--- src/rtl/seg7_pkg.sv ---
// Shared constants and types for the 4-digit 7-segment scanner.
// Pure declarations, no logic.
// Segment codes are active-low, bit order gfedcba, dp carried separately in bit 7.
package seg7_pkg;

  localparam int NDIGITS = 4;
  localparam logic [7:0] SEG_OFF = 8'hFF;

  // Hex glyphs 0..F, active-low gfedcba; ascending range so entry 0 is listed first.
  localparam logic [0:15][6:0] HEX_SEG = {
    7'h40, 7'h79, 7'h24, 7'h30, 7'h19, 7'h12, 7'h02, 7'h78,
    7'h00, 7'h10, 7'h08, 7'h03, 7'h46, 7'h21, 7'h06, 7'h0E
  };

  // Per-slot phase: blanked dead time, then one digit driven.
  typedef enum logic {
    DEAD  = 1'b0,
    DRIVE = 1'b1
  } state_t;

  // Value captured on load: decimal points above the four hex nibbles.
  typedef struct packed {
    logic [3:0]  dp;
    logic [15:0] val;
  } disp_t;

endpackage

--- src/rtl/seg7_hexdec.sv ---
// Nibble + decimal point -> active-low segment byte.
// Combinational, zero latency.
// No flow control; blank forces a-g off while dp still follows its input.
module seg7_hexdec
  import seg7_pkg::*;
(
  input  logic [3:0] nibble,
  input  logic       dp,
  input  logic       blank,
  output logic [7:0] seg
);

  // Table lookup for a-g, dp is independent so a blanked digit can still light it.
  always_comb begin
    seg = SEG_OFF;
    if (!blank) begin
      seg[6:0] = HEX_SEG[nibble];
    end
    seg[7] = ~dp;
  end

endmodule

--- src/rtl/seg7_scan.sv ---
// 4-digit multiplexed 7-segment driver with per-slot dead time and frame-aligned updates.
// Outputs registered: a new digit pattern appears on the first DRIVE cycle of its slot.
// load is always accepted; the displayed value only changes at the next digit-0 slot start.
// Optional build macro LEADING_ZERO_BLANK_EN blanks leading zero digits (digit 0 always shown).
module seg7_scan
  import seg7_pkg::*;
#(
  parameter int CLKFREQ  = 27000000,
  parameter int SCANFREQ = 4000,
  parameter int DEADCYC  = 16
) (
  input  logic        clk,
  input  logic        rst,
  input  logic [15:0] data_in,
  input  logic        load,
  input  logic [3:0]  dp_in,
  output logic [3:0]  digits,
  output logic [7:0]  segments,
  output logic        frame_tick
);

  localparam int DIV = CLKFREQ / SCANFREQ;
  localparam int CW  = (DIV > 1) ? $clog2(DIV) : 1;
  localparam logic [CW-1:0] CNT_LAST  = CW'(DIV - 1);
  localparam logic [CW-1:0] DEAD_LAST = CW'(DEADCYC - 1);

  // The slot must hold at least one dead cycle and leave room for a drive phase.
  if (DIV < DEADCYC + 2 || DEADCYC < 1) begin : g_bad_params
    $error("seg7_scan: DIV must be >= DEADCYC+2 and DEADCYC >= 1");
  end

  logic [CW-1:0] cnt, cnt_nx;
  logic [1:0]    idx, idx_nx;
  logic          wrap;
  state_t        state, state_nx;
  disp_t         pending, shadow, shadow_nx, load_val;
  logic [3:0]    digits_nx;
  logic [7:0]    segments_nx;
  logic [7:0]    dec_seg;
  logic          lz_blank;

  assign load_val = '{dp: dp_in, val: data_in};

  // Slot prescaler and digit index; idx rolls 3->0 naturally in two bits.
  always_comb begin
    wrap   = (cnt == CNT_LAST);
    cnt_nx = cnt + CW'(1);
    idx_nx = idx;
    if (wrap) begin
      cnt_nx = '0;
      idx_nx = idx + 2'd1;
    end
  end

  // Dead-time / drive sequencing within each slot.
  always_comb begin
    state_nx = state;
    case (state)
      DEAD:    if (cnt == DEAD_LAST) state_nx = DRIVE;
      DRIVE:   if (wrap)             state_nx = DEAD;
      default:                       state_nx = DEAD;
    endcase
  end

  // Shadow takes the pending value in the tick cycle; a load in that same cycle bypasses pending.
  always_comb begin
    shadow_nx = shadow;
    if (frame_tick) begin
      shadow_nx = load ? load_val : pending;
    end
  end

`ifdef LEADING_ZERO_BLANK_EN
  logic [15:0] upper;
  // A digit is a leading zero when it and every more-significant nibble are zero.
  always_comb begin
    upper    = shadow_nx.val >> {idx_nx, 2'b00};
    lz_blank = (idx_nx != 2'd0) && (upper == 16'h0000);
  end
`else
  assign lz_blank = 1'b0;
`endif

  seg7_hexdec u_hexdec (
    .nibble (shadow_nx.val[{idx_nx, 2'b00} +: 4]),
    .dp     (shadow_nx.dp[idx_nx]),
    .blank  (lz_blank),
    .seg    (dec_seg)
  );

  // Output pattern for the coming cycle, derived from next-state so outputs switch with the FSM.
  always_comb begin
    digits_nx   = 4'hF;
    segments_nx = SEG_OFF;
    if (state_nx == DRIVE) begin
      digits_nx   = ~(4'b0001 << idx_nx);
      segments_nx = dec_seg;
    end
  end

  // Scan counters and FSM state.
  always_ff @(posedge clk or negedge rst) begin
    if (!rst) begin
      cnt   <= '0;
      idx   <= 2'd0;
      state <= DEAD;
    end else begin
      cnt   <= cnt_nx;
      idx   <= idx_nx;
      state <= state_nx;
    end
  end

  // Pending holds the last load; shadow is what the current frame displays.
  always_ff @(posedge clk or negedge rst) begin
    if (!rst) begin
      pending <= '0;
      shadow  <= '0;
    end else begin
      if (load) begin
        pending <= load_val;
      end
      shadow <= shadow_nx;
    end
  end

  // Registered outputs; the tick marks the first cycle of each digit-0 slot.
  always_ff @(posedge clk or negedge rst) begin
    if (!rst) begin
      digits     <= 4'hF;
      segments   <= SEG_OFF;
      frame_tick <= 1'b0;
    end else begin
      digits     <= digits_nx;
      segments   <= segments_nx;
      frame_tick <= wrap && (idx == 2'd3);
    end
  end

endmodule

--- config.mk ---
export PLATFORM = asap7
export DESIGN_NAME = seg7_scan
export DESIGN_NICKNAME = d
export VERILOG_FILES = /design/src/rtl/seg7_pkg.sv /design/src/rtl/seg7_hexdec.sv /design/src/rtl/seg7_scan.sv
export SDC_FILE = /design/constraint.sdc
export NUM_CORES = 1
export LEC_CHECK = 0
export BUFFER_PORTS_ARGS = -buffer_cell BUFx2_ASAP7_75t_R
export CORE_MARGIN = 1
export CORE_UTILIZATION = 50
export CORNER = TC
export DETAILED_ROUTE_END_ITERATION = 7
export PLACE_DENSITY_LB_ADDON = 0.05
export SLEW_MARGIN = 25
export SYNTH_ARGS = -nofsm -noshare
export SYNTH_HDL_FRONTEND = slang
export SYNTH_HIERARCHICAL = 1
export SYNTH_MINIMUM_KEEP_SIZE = 0
export SYNTH_SLANG_ARGS = --single-unit
--- constraint.sdc ---
# times in ps, capacitances in fF
create_clock -name clk -period 565 [get_ports clk]
set_clock_uncertainty 20 [all_clocks]
set_input_delay 28.25 -clock clk [delete_from_list [all_inputs] [get_ports clk]]
set_output_delay 28.25 -clock clk [all_outputs]
set_load 1 [all_outputs]
Yosys cells after proc, flatten, opt, wreduce, memory -nomap -nowiden
Memory sizes are Yosys's and may differ from the RTL's.
Cells that the tools add are included.
{ "word_totals": {"regBits": 69, "romBits": 112, "out_inout_bits": 13, "n_memories": 1} }
{ "memory_table": {"columns": ["memory", "words", "word_bits", "read_ports", "rd_ports_with_merged_regs", "write_ports", "line_no", "text"], "rows": [
  ["(name not given)", 16, 7, 1, 0, 0, "seg7_hexdec.sv:17", "seg[6:0] = HEX_SEG[nibble];"]
]} }
{ "classes": {"addsub": 2, "n_lt_le_gt_ge": 2, "n_eq_ne": 3, "n_shift": 2, "n_mux": 13, "bitwise": 4, "reduce_logical": 1} }
{ "op_table": {"columns": ["operator", "count"], "rows": [
  ["$mux 20", 2],
  ["$shiftx 16x5->4", 1],
  ["$mux 7", 2],
  ["$add 13x1->13 const B", 1],
  ["$eq 13x13->1 const B", 1],
  ["$eq 13x4->1 const B", 1],
  ["$mux 13", 1],
  ["$mux 8", 1],
  ["$ge 5x5->1 const B", 1],
  ["$not 4->5", 1],
  ["$mux 4", 1],
  ["$not 4->4", 1],
  ["$shl 1x2->4 const A", 1],
  ["$lt 2x3->1 const B", 1],
  ["$mux 1", 3],
  ["$add 2x1->2 const B", 1],
  ["$bmux 1 s2", 1],
  ["$eq 2x2->1 const B", 1],
  ["$mux 2", 1],
  ["$not 1->1", 2],
  ["$pmux 1 s2", 1],
  ["$logic_and 1x1->1", 1]
]} }

Longest topological paths before layout
Gate-level depths: netlist (run 1).
{ "logic_depth": {"depth_word": 8, "ltp_mapped": 14, "ltp_nobuf": 11} }

By module
Netlist (run 1), hierarchy kept.
{ "by_module_without_submodules": {"columns": ["mod", "n_inst", "cells_per_inst", "area_per_inst_um2"], "rows": [
  ["seg7_scan", 1, 300, 47.123],
  ["seg7_hexdec", 1, 39, 3.703]
]} }

Least setup slack after synthesis (run 1)
No wires, ideal clock.
{ "synth_path": {"kind": "register to register", "start": "register cnt[0]", "end": "register segments[3]", "setup_ps": 18.7, "arrival_time_ps": 402.1, "required_time_ps": 526.3, "path_slack_ps": 124.3, "stages_incl_launch_ff": 14, "synth_period_minus_slack_ps": 440.7, "path_cell_list": "DFFASRHQNx1 -> OR4x2 -> NOR3x1 -> AND4x1 -> OR2x2 -> BUFx4f -> AOI22x1 -> OR3x1 -> BUFx6f -> OR3x1 -> OA211x2 -> INVx1 -> AO21x2 -> OR2x2"} }
{ "synth_via": {"elab_chain_cells": 8, "word_cells_on_any_way": 12, "cone_classes": "2 x eq/ne; 1 x shift; 7 x mux; 1 x bitwise; 1 x memory"} }
{ "synth_rtl": {"columns": ["item", "line_no", "text"], "rows": [
  ["start: declaration", "seg7_scan.sv:32", "logic [CW-1:0] cnt, cnt_nx;"],
  ["start signal: assignment", "seg7_scan.sv:108", "cnt <= cnt_nx;"],
  ["$eq 13x13->1", "seg7_scan.sv:46", "wrap = (cnt == CNT_LAST);"],
  ["$mux 2", "seg7_scan.sv:49", "if (wrap) begin"],
  ["$shiftx 16x5->4", "seg7_scan.sv:85", ".nibble (shadow_nx.val[{idx_nx, 2'b00} +: 4]),"],
  ["$not 4->5 (implied by the code)", "seg7_hexdec.sv:17", null],
  ["$mem_v2 16x7", null, null],
  ["$mux 7 (implied by the code) (2 in series)", "seg7_hexdec.sv:17", null],
  ["named net dec_seg[3]", "seg7_scan.sv:39", "logic [7:0] dec_seg;"],
  ["$mux 8", "seg7_scan.sv:95", "if (state_nx == DRIVE) begin"],
  ["named net segments_nx[3]", "seg7_scan.sv:38", "logic [7:0] segments_nx;"],
  ["end signal: assignment", "seg7_scan.sv:135", "segments <= segments_nx;"],
  ["end: declaration", "seg7_scan.sv:18", "output logic [7:0] segments,"]
]} }
The timed path passes the listed nets, and every way through them passes these cells. The select of a mux whose other input is x is not followed.

Final worst setup path (run 1)
{ "layout_path": {"start": "register cnt[10]", "end": "register segments[3]"} }
The elaborated chain is that of the path after synthesis.

==> flow_metrics.py, run 1 <==
metrics = {
    "clocking": {
        "cts_tree": "done",
        "cts_max_level": 3,
        "clkLatencyLatePin_ps": 65,
        "hold_buffers": 66,
        "cts_buffers": 9,
        "ctsResizeCount": 0,
        "cts_setup_buffers": 0,
        "cts_buffer_depth": 2,
        "clock_sinks": 69,
        "clockRootBuffer": "BUFx2",
        "path_clk_slew_ps": 36,
    },
    "route": {
        "dr.first_iter.drc_count": 145,
        "vias": 3528,
        "antenna_left": 0,
        "routed_wl_um": 855,
        "drt-m2-wl_um": 337,
        "drc_errors": 0,
        "wire_per_inst_um": 1.449,
        "dr.pass1.iters": 4,
        "viasPerCell": 5.980,
        "wl_m4_um": 57,
        "route.m3.wl_um": 438,
    },
    "synth": {
        "syn_area_um2": 50.83,
        "post_synth.cell_area_avg_um2": 0.1499,
        "yosysWarnings": 33,
        "synthFlopType": "DFFASRHQNx1",
        "async_reset_ff_share_pct": 100.0,
        "synth_area_leader_cell": "DFFASRHQNx1",
        "synth-seq-area-share_pct": 51.46,
        "synth_cell_types": 36,
        "synth_top_area_share_pct": 51.46,
        "yosys_register_bits": 69,
        "synth_area_leaders": "DFFASRHQNx1, AO21x1, OA21x2",
        "syn_inst": 339,
    },
    "sta": {
        "finalCritPeriodShare_pct": 86.69,
        "drv_slew": 0,
        "rsz0062_at_grt": "no",
        "worst_slew_pin_slew_ps": 167.1,
        "setup_tns_ps": 0,
        "fin_crit_ps": 489.8,
        "slew_headroom_pct": 47.78,
        "setup_viol": 0,
        "hold_violations": 0,
        "max_freq_mhz": 2042,
    },
    "critical_path": {
        "reg2reg_slack_ps": 75,
        "critPathTopFamily": "simple AND/OR/NAND/NOR gates",
        "reg2regPathDepth": 11,
        "critical_path_peak_fanout": 15,
        "cp-start-kind": "flip-flop",
        "regToRegEndpoint": "segments[3]$_DFF_PN1_",
        "crit_arrival_ps": 517,
        "reg2reg_from": "cnt[10]$_DFF_PN0_",
        "path_class": "reg -> reg",
        "slowest_stage": "DFFASRHQNx1",
        "crit_path_cell_trace": "AND4x1 -> AND4x1 -> AO21x1 -> AO21x1 -> AOI22x1 -> OR3x1 -> OR3x1 -> OA211x2 -> INVx1 -> AO21x2 -> OR2x2",
        "cp.required_ps": 592,
        "cp_slowest_stage_delay_ps": 83,
        "cp-end-kind": "flip-flop",
        "critPathBufInv": 1,
    },
    "pwr": {
        "p_sw_share_pct": 29.46,
        "pwr-share-seq_pct": 44.8,
        "power.switching_uw": 74.21,
        "p_int_uw": 177.7,
        "leakagePower_uw": 0.04685,
        "p_clk_share_pct": 40.0,
        "combPwrFrac_pct": 15.2,
        "peakVddDrop_uv": 1693,
        "powerDensity_nw_per_um2": 3926,
    },
    "final_layout": {
        "antenna_cells": 0,
        "final_common_cell": "BUFx2",
        "fin_util_pct": 63.95,
        "finalNetCount": 534,
        "areaGrowthSynthToFinish_pct": 26.25,
        "drive_gt1_share_pct": 36.05,
        "final_cell_mix": "BUFx2, DFFASRHQNx1, TIEHIx1",
        "fillers": 553,
    },
    "die": {
        "die_h_um": 12.08,
        "row_count": 37,
        "die_w_um": 12.08,
        "ios": 36,
        "dieArea_um2": 146.0,
        "start_util_pct": 50.65,
        "core_area_um2": 100.3,
    },
    "worst_hold_path": {
        "hold_path.class": "in -> reg",
        "whs_path_depth": 5,
        "min-delay-start": "load",
        "hold_end": "pending[18]$_DFF_PN0_",
    },
    "placement": {
        "routabilityCongestion": 0.5452,
        "dpl.hpwl_um": 577.3,
        "numPortBuffers": 35,
    },
    "global_route": {
        "grt_overflow": 0,
        "grt_pass1_wl_um": 1496,
        "grt_use_total_pct": 7.697,
        "grt_pass1_vias": 3395,
        "grt_max_degree": 36,
    },
    "run_status": {
        "status": "finished clean",
    },
    "job": {
        "cap_violations": 0,
    },
}
[kinds of logic (layout without fill, tap and decap cells)]
family / after synthesis / count (layout) / synth area share, %
other: 2 / 76 / 0.1721
DFF: 69 / 69 / 51.46
xor gates and xnor gates: 7 / 7 / 2.238
adders and majority gates: 1 / 1 / 0.2582
and+or+nand+nor: 119 / 119 / 21.69
AOI/OAI and AO/OA: 82 / 82 / 17.33
buffers and inverters: 59 / 162 / 6.856
[layer usage]
metal	up-vias	global-route usage, %	part of all wire [%]
M7	-	0	0
M6	0	0	0
M5	0	2.459	2.6
M4	30	2.432	6.7
M3	147	15.44	51
M2	1944	17.54	39
M1	1407	-	-
[flip-flops by register name (all words and copies together) (netlist names)]
signal and cells:
idx 2, cnt 13, shadow 20, state 1, pending 20, frame_tick 1, segments 8, digits 4
[stage by stage]
step | total power (uW) | setup WS [ps] | cell area, um2 | hold WS (ps) | cells
floorplan | 138.5 | 124.3 | 54.06 | -18.42 | 413
global placement | 145.9 | 91.17 | 57.62 | 35.56 | 508
detailed placement | 146.2 | 84.06 | 57.62 | 35.37 | 508
CTS | 253.6 | 76.65 | 64.17 | 0.6248 | 590
global route | 261.1 | 58.94 | 64.17 | 2.989 | 590
finish | 251.9 | 75.18 | 64.17 | 5.700 | 590
[cells in the mapped netlist, drive strengths merged (6+ instances only)]
library cell,number
AND3,9
AOI21,9
NOR2,26
OAI21,7
INV,40
OR3,19
AND2,8
OA21,23
AND4,16
OR4,6
BUF,19
OR2,13
NAND2,18
AO21,30
DFFASRHQN,69
[worst min-delay path: stages]
cell    delay (ps)
BUFx2           13
BUFx2           20
NOR2x1          12
AO21x1          18
BUFx2           19
[layout make-up]
type                    instances  area, um2  share of cell area, %
tie cells                      76      3.324                  5.181
clock buffers                  13      1.473                  2.295
flip-flops and latches         69      26.16                  40.76
multi-input cells             209      21.10                  32.88
clock inverters                 3     0.2624                 0.4090
repair buffers                106      7.859                  12.25
inverters                      40      1.837                  2.863
well taps                      74      2.158                  3.363
[power by group through the flow]
stage / Sequential, uW / Combinational [uW] / Clock (uW)
finish: 113 / 38.3 / 101
global route: 113 / 40.8 / 107
CTS: 113 / 38.1 / 103
detailed placement: 117 / 29.4 / 0
global placement: 117 / 29.2 / 0
floorplan: 117 / 22.0 / 0
[how the worst max path moves through the flow]
stage	endpoint	cells past startpoint	from
6_report	segments[3]$_DFF_PN1_	11	cnt[10]$_DFF_PN0_
5_1_grt	segments[3]$_DFF_PN1_	11	cnt[0]$_DFF_PN0_
4_1_cts	segments[3]$_DFF_PN1_	11	cnt[10]$_DFF_PN0_
3_5_place_dp	segments[3]$_DFF_PN1_	11	cnt[10]$_DFF_PN0_
3_3_place_gp	segments[3]$_DFF_PN1_	11	cnt[10]$_DFF_PN0_
2_1_floorplan	segments[3]$_DFF_PN1_	13	cnt[0]$_DFF_PN0_
No activity file was read; power rests on OpenSTA's default activity.
==> run 2, diff against run 1 <==
--- a/config.mk
+++ b/config.mk
@@ -5,6 +5,7 @@
 export SDC_FILE = /design/constraint.sdc
 export NUM_CORES = 1
 export LEC_CHECK = 0
+export ABC_AREA = 1
 export BUFFER_PORTS_ARGS = -buffer_cell BUFx2_ASAP7_75t_R
 export CORE_MARGIN = 1
 export CORE_UTILIZATION = 50
==> flow_metrics.py, run 2 <==
metrics = {
    "sta": {
        "hold_violations": 0,
        "slew_headroom_pct": 47.60,
        "fin_crit_ps": 476.9,
        "finalCritPeriodShare_pct": 84.41,
        "worst_slew_pin_slew_ps": 167.7,
        "rsz0062_at_grt": "no",
        "setup_viol": 0,
        "max_freq_mhz": 2097,
        "drv_slew": 0,
        "fin_ws_ps": 88.11,
        "setup_tns_ps": 0,
    },
    "die": {
        "row_count": 38,
        "ios": 36,
        "die_w_um": 12.60,
        "die_h_um": 12.60,
        "dieArea_um2": 158.7,
        "start_util_pct": 51.98,
        "core_area_um2": 108.0,
    },
    "clocking": {
        "cts_setup_buffers": 0,
        "clockRootBuffer": "BUFx2",
        "clkLatencyLatePin_ps": 65,
        "path_clk_slew_ps": 37,
        "cts_buffer_depth": 2,
        "ctsResizeCount": 0,
        "hold_buffers": 64,
        "cts_max_level": 3,
        "cts_tree": "done",
        "clock_sinks": 69,
        "cts_buffers": 9,
    },
    "critical_path": {
        "crit_arrival_ps": 504,
        "critical_path_peak_fanout": 13,
        "cp.required_ps": 593,
        "cp-end-kind": "flip-flop",
        "path_class": "reg -> reg",
        "cp-start-kind": "flip-flop",
    },
    "pwr": {
        "leakagePower_uw": 0.04897,
        "total_power_uw": 225.1,
        "powerDensity_nw_per_um2": 3262,
        "peakVddDrop_uv": 1645,
    },
    "final_layout": {
        "final_common_cell": "BUFx2",
        "biggestRegsByFlops": "pending: 20 flops, shadow: 20 flops, cnt: 13 flops",
        "areaGrowthSynthToFinish_pct": 22.90,
        "final_cell_mix": "BUFx2, DFFASRHQNx1, TIEHIx1",
        "drive_gt1_share_pct": 29.91,
        "postLayoutCellArea_um2": 69.02,
        "instances_no_fill": 631,
        "antenna_cells": 0,
        "finalNetCount": 573,
    },
    "global_route": {
        "grt_max_degree": 42,
        "grt_overflow": 0,
        "grt_pass1_wl_um": 1550,
        "grt_use_total_pct": 7.345,
        "grt_pass1_vias": 3436,
    },
    "route": {
        "drc_errors": 0,
        "wire_per_inst_um": 1.403,
        "dr.pass1.iters": 3,
        "antenna_left": 0,
        "routed_wl_um": 885,
        "viasPerCell": 5.685,
        "vias": 3587,
        "dr.first_iter.drc_count": 84,
    },
    "synth": {
        "synth_area_leader_cell": "DFFASRHQNx1",
        "synth_area_leaders": "DFFASRHQNx1, AOI21x1, NOR2x1",
        "syn_area_um2": 56.16,
        "post_synth.cell_area_avg_um2": 0.1470,
        "async_reset_ff_share_pct": 100.0,
        "synth_top_area_share_pct": 46.57,
        "synthFlopType": "DFFASRHQNx1",
        "synth_cell_types": 31,
        "netlist_top_cells_count": "DFFASRHQNx1, NOR2x1, INVx1, AOI21x1, AO21x1",
        "syn_inst": 382,
        "yosysWarnings": 33,
        "synth-seq-area-share_pct": 46.57,
        "yosysMostFrequentCell": "DFFASRHQNx1",
        "yosys_register_bits": 69,
    },
    "placement": {
        "place_area_um2": 62.71,
        "dp_cells": 550,
        "dpl.hpwl_um": 630.6,
        "numPortBuffers": 35,
        "place_ws_ps": 97.48,
        "routabilityCongestion": 0.5682,
    },
    "job": {
        "cap_violations": 0,
    },
    "worst_hold_path": {
        "hold_path.class": "in -> reg",
    },
    "run_status": {
        "status": "finished clean",
    },
}
run 2: path summary, 6_finish.rpt:
| check | depth (start not counted) | slack, ps | startpoint | endpoint |
|---|---|---|---|---|
| worst max register to register | 12 | 88 | cnt[8]$_DFF_PN0_ | segments[6]$_DFF_PN1_ |
| min in group asynchronous | 5 | 19 | rst | digits[3]$_DFF_PN1_ |
| worst min register to register | 0 | 41 | cnt[0]$_DFF_PN0_ | cnt[0]$_DFF_PN0_ |
| worst min-delay path | 5 | 13 | data_in[15] | pending[15]$_DFF_PN0_ |
| worst max-delay path | 12 | 88 | cnt[8]$_DFF_PN0_ | segments[6]$_DFF_PN1_ |
| max in group asynchronous | 6 | 406 | rst | pending[11]$_DFF_PN0_ |
run 2: cell families (layout without fill, tap and decap cells):
family	count (synthesis)	in the layout	synth area share, %
other cells	2	72	0.1558
compound gates	90	90	17.19
simple gates	139	139	26.43
flops	69	69	46.57
buf+inv	76	179	7.918
xor+xnor	6	6	1.739
run 2: power by group:
part | switching (uW) | total, uW | internal (uW)
Sequential | 1.90 | 103 | 101
Clock | 52.7 | 92.5 | 39.8
Combinational | 15.5 | 29.6 | 14.1
Total | 70.1 | 225 | 155
run 2: worst max-delay path, cell delays in order, from the launching register on:
cell and delay, ps:
DFFASRHQNx1 94, NAND2x2 29, NOR2x2 17, NAND2x2 19, NOR3x2 43, XOR2x2 65
OAI21x1 18, NAND2x1 48, INVx3 29, NAND3x1 24, NAND2x1 14, OAI21x1 12
OR2x2 20
run 2: area by class of cell:
cell class	count	area [um2]
Clock buffer	12	1.239
Inverter	61	2.931
Sequential cell	69	26.16
Tap cell	76	2.216
Clock inverter	4	0.3353
Fill cell	611	39.02
Timing Repair Buffer	102	7.523
Multi-Input combinational cell	235	25.47
Tie cell	72	3.149
run 2: per-layer routing:
metal	vias to the layer above	wire (um)	GRT usage, %
M7	-	0	0
M6	0	0	0
M5	0	33	2.977
M4	26	51	1.874
M3	128	443	14.26
M2	1965	356	17.07
M1	1468	-	-
run 2: through the flow:
stage | hold WS [ps] | utilization [%]
floorplan | -18.42 | -
global placement | 37.17 | 58.04
detailed placement | 37.08 | 58.04
CTS | 1.378 | 63.82
global route | 5.922 | 63.89
finish | 13.08 | 63.89
==> run 3, diff against run 2 <==
==> constraint.sdc (replaced) <==
# times in ps, capacitances in fF
create_clock -name clk -period 442 [get_ports clk]
set_clock_uncertainty 20 [all_clocks]
set_input_delay 22.1 -clock clk [delete_from_list [all_inputs] [get_ports clk]]
set_output_delay 22.1 -clock clk [all_outputs]
set_load 1 [all_outputs]
==> flow_metrics.py, run 3 (synthesized netlist as in run 2, its figures left out) <==
metrics = {
    "sta": {
        "finalCritPeriodShare_pct": 96.39,
        "worst_slew_pin_slew_ps": 160.9,
        "setup_tns_ps": 0,
        "max_freq_mhz": 2347,
        "rsz0062_at_grt": "no",
        "slew_headroom_pct": 49.71,
        "holdWs_ps": 7.927,
        "drv_slew": 0,
        "setup_viol": 0,
        "fin_crit_ps": 426.0,
        "hold_violations": 0,
    },
    "placement": {
        "routabilityCongestion": 0.5426,
        "numPortBuffers": 35,
        "dpl.hpwl_um": 675.8,
    },
    "die": {
        "core_area_um2": 108.0,
        "start_util_pct": 51.98,
        "dieArea_um2": 158.7,
        "ios": 36,
        "die_h_um": 12.60,
        "die_w_um": 12.60,
        "row_count": 38,
    },
    "critical_path": {
        "reg2reg_from": "cnt[7]$_DFF_PN0_",
        "cp-start-kind": "flip-flop",
        "path_class": "reg -> reg",
        "cp.required_ps": 468,
        "path_common_cell": "NAND2x1",
        "cp_slowest_stage_delay_ps": 88,
        "critPathCapture": "segments[0]$_DFF_PN1_",
        "critPathBufInv": 1,
        "crit_path_start": "cnt[7]$_DFF_PN0_",
        "critPathTopFamily": "simple AND/OR/NAND/NOR gates",
        "reg2regPathDepth": 12,
        "cp-end-kind": "flip-flop",
        "reg2reg_slack_ps": 16,
        "crit_path_cell_trace": "NAND2x1 -> NOR2x2 -> NAND2x2 -> NOR3x2 -> BUFx3 -> NOR3x1 -> OAI21x1 -> NAND2x1 -> XOR2x1 -> AOI21x1 -> NAND2x1 -> OR2x2",
        "critical_path_peak_fanout": 11,
        "path_depth": 12,
        "crit_arrival_ps": 452,
        "regToRegEndpoint": "segments[0]$_DFF_PN1_",
        "slowest_stage": "DFFASRHQNx1",
    },
    "global_route": {
        "grt_use_total_pct": 7.681,
        "grt_pass1_vias": 3519,
        "grt_pass1_wl_um": 1630,
        "grt_max_degree": 41,
        "grt_overflow": 0,
    },
    "worst_hold_path": {
        "hold_path.class": "in -> reg",
    },
    "final_layout": {
        "drive_gt1_share_pct": 32.69,
        "finalNetCount": 590,
        "areaGrowthSynthToFinish_pct": 26.58,
        "final_cell_mix": "BUFx2, DFFASRHQNx1, TIEHIx1",
        "multi_input_area_um2": 25.78,
        "register_area_um2": 26.16,
        "fillers": 588,
        "antenna_cells": 0,
        "final_common_cell": "BUFx2",
        "biggestRegsByFlops": "pending: 20 flops, shadow: 20 flops, cnt: 13 flops",
    },
    "pwr": {
        "peakVddDrop_uv": 2135,
        "powerDensity_nw_per_um2": 4199,
        "leakagePower_uw": 0.05297,
    },
    "clocking": {
        "path_clk_slew_ps": 38,
        "cts_buffers": 9,
        "clkLatencyLatePin_ps": 65,
        "clock_sinks": 69,
        "cts_tree": "done",
        "clockRootBuffer": "BUFx2",
        "cts_buffer_depth": 2,
        "cts_max_level": 3,
    },
    "route": {
        "viasPerCell": 5.713,
        "routed_wl_um": 928,
        "wire_per_inst_um": 1.432,
        "drc_errors": 0,
        "dr.pass1.iters": 3,
        "dr.first_iter.drc_count": 65,
        "antenna_left": 0,
        "vias": 3702,
    },
    "job": {
        "cap_violations": 0,
    },
    "run_status": {
        "status": "finished clean",
    },
}
[run 3: tightest hold or removal path: cells and delay by family]
| family | cells | cell delay (ps) |
|---|---|---|
| compound gates | 1 | 22 |
| buf+inv | 4 | 68 |
[run 3: per-stage QoR]
stage | setup WS (ps) | instance area (um2) | instances | util, % | power [uW]
4_1_cts | 7.477 | 70.30 | 642 | 65.07 | 300.0
3_3_place_gp | 18.44 | 63.85 | 561 | 59.10 | 162.3
6_report | 15.97 | 71.09 | 648 | 65.80 | 298.5
5_1_grt | 0.7020 | 71.09 | 648 | 65.80 | 309.8
3_5_place_dp | 14.97 | 63.85 | 561 | 59.10 | 162.6
2_1_floorplan | 35.26 | 59.22 | 452 | - | 153.0
[run 3: worst min path at each step]
stage	startpoint	to	cells after the start
after floorplan	rst	digits[0]$_DFF_PN1_	0
after global placement	data_in[4]	pending[4]$_DFF_PN0_	2
after detailed placement	data_in[8]	pending[8]$_DFF_PN0_	2
after CTS	data_in[5]	pending[5]$_DFF_PN0_	5
after global routing	data_in[3]	pending[3]$_DFF_PN0_	5
final	data_in[3]	pending[3]$_DFF_PN0_	5
[run 3: layer usage]
metal | GRT usage, % | wire length, um
M7 | 0 | 0
M6 | 0 | 0
M5 | 2.595 | 28
M4 | 2.392 | 64
M3 | 15.01 | 459
M2 | 17.82 | 375
[run 3: repair_timing]
action	4_1_cts	5_1_grt
setup buffers	0	3
setup endpoints to repair	0	6
hold buffers	65	3
endpoints found under the hold margin	69	3
gates resized for setup	0	4
[run 3: layout make-up]
type	count	area share [%]
clock buffers	13	2.030
clock inverters	3	0.3897
inverters	61	4.122
multi-input cells	235	36.26
flip-flops and latches	69	36.79
well taps	76	3.117
tie cells	72	4.430
repair buffers	119	12.86
[run 3: power breakdown]
part	total, uW	internal (uW)	switching, uW	leakage, uW
Clock	128	59.8	68.2	0.00211
Combinational	39.0	18.8	20.1	0.0397
Sequential	132	129	2.41	0.0112
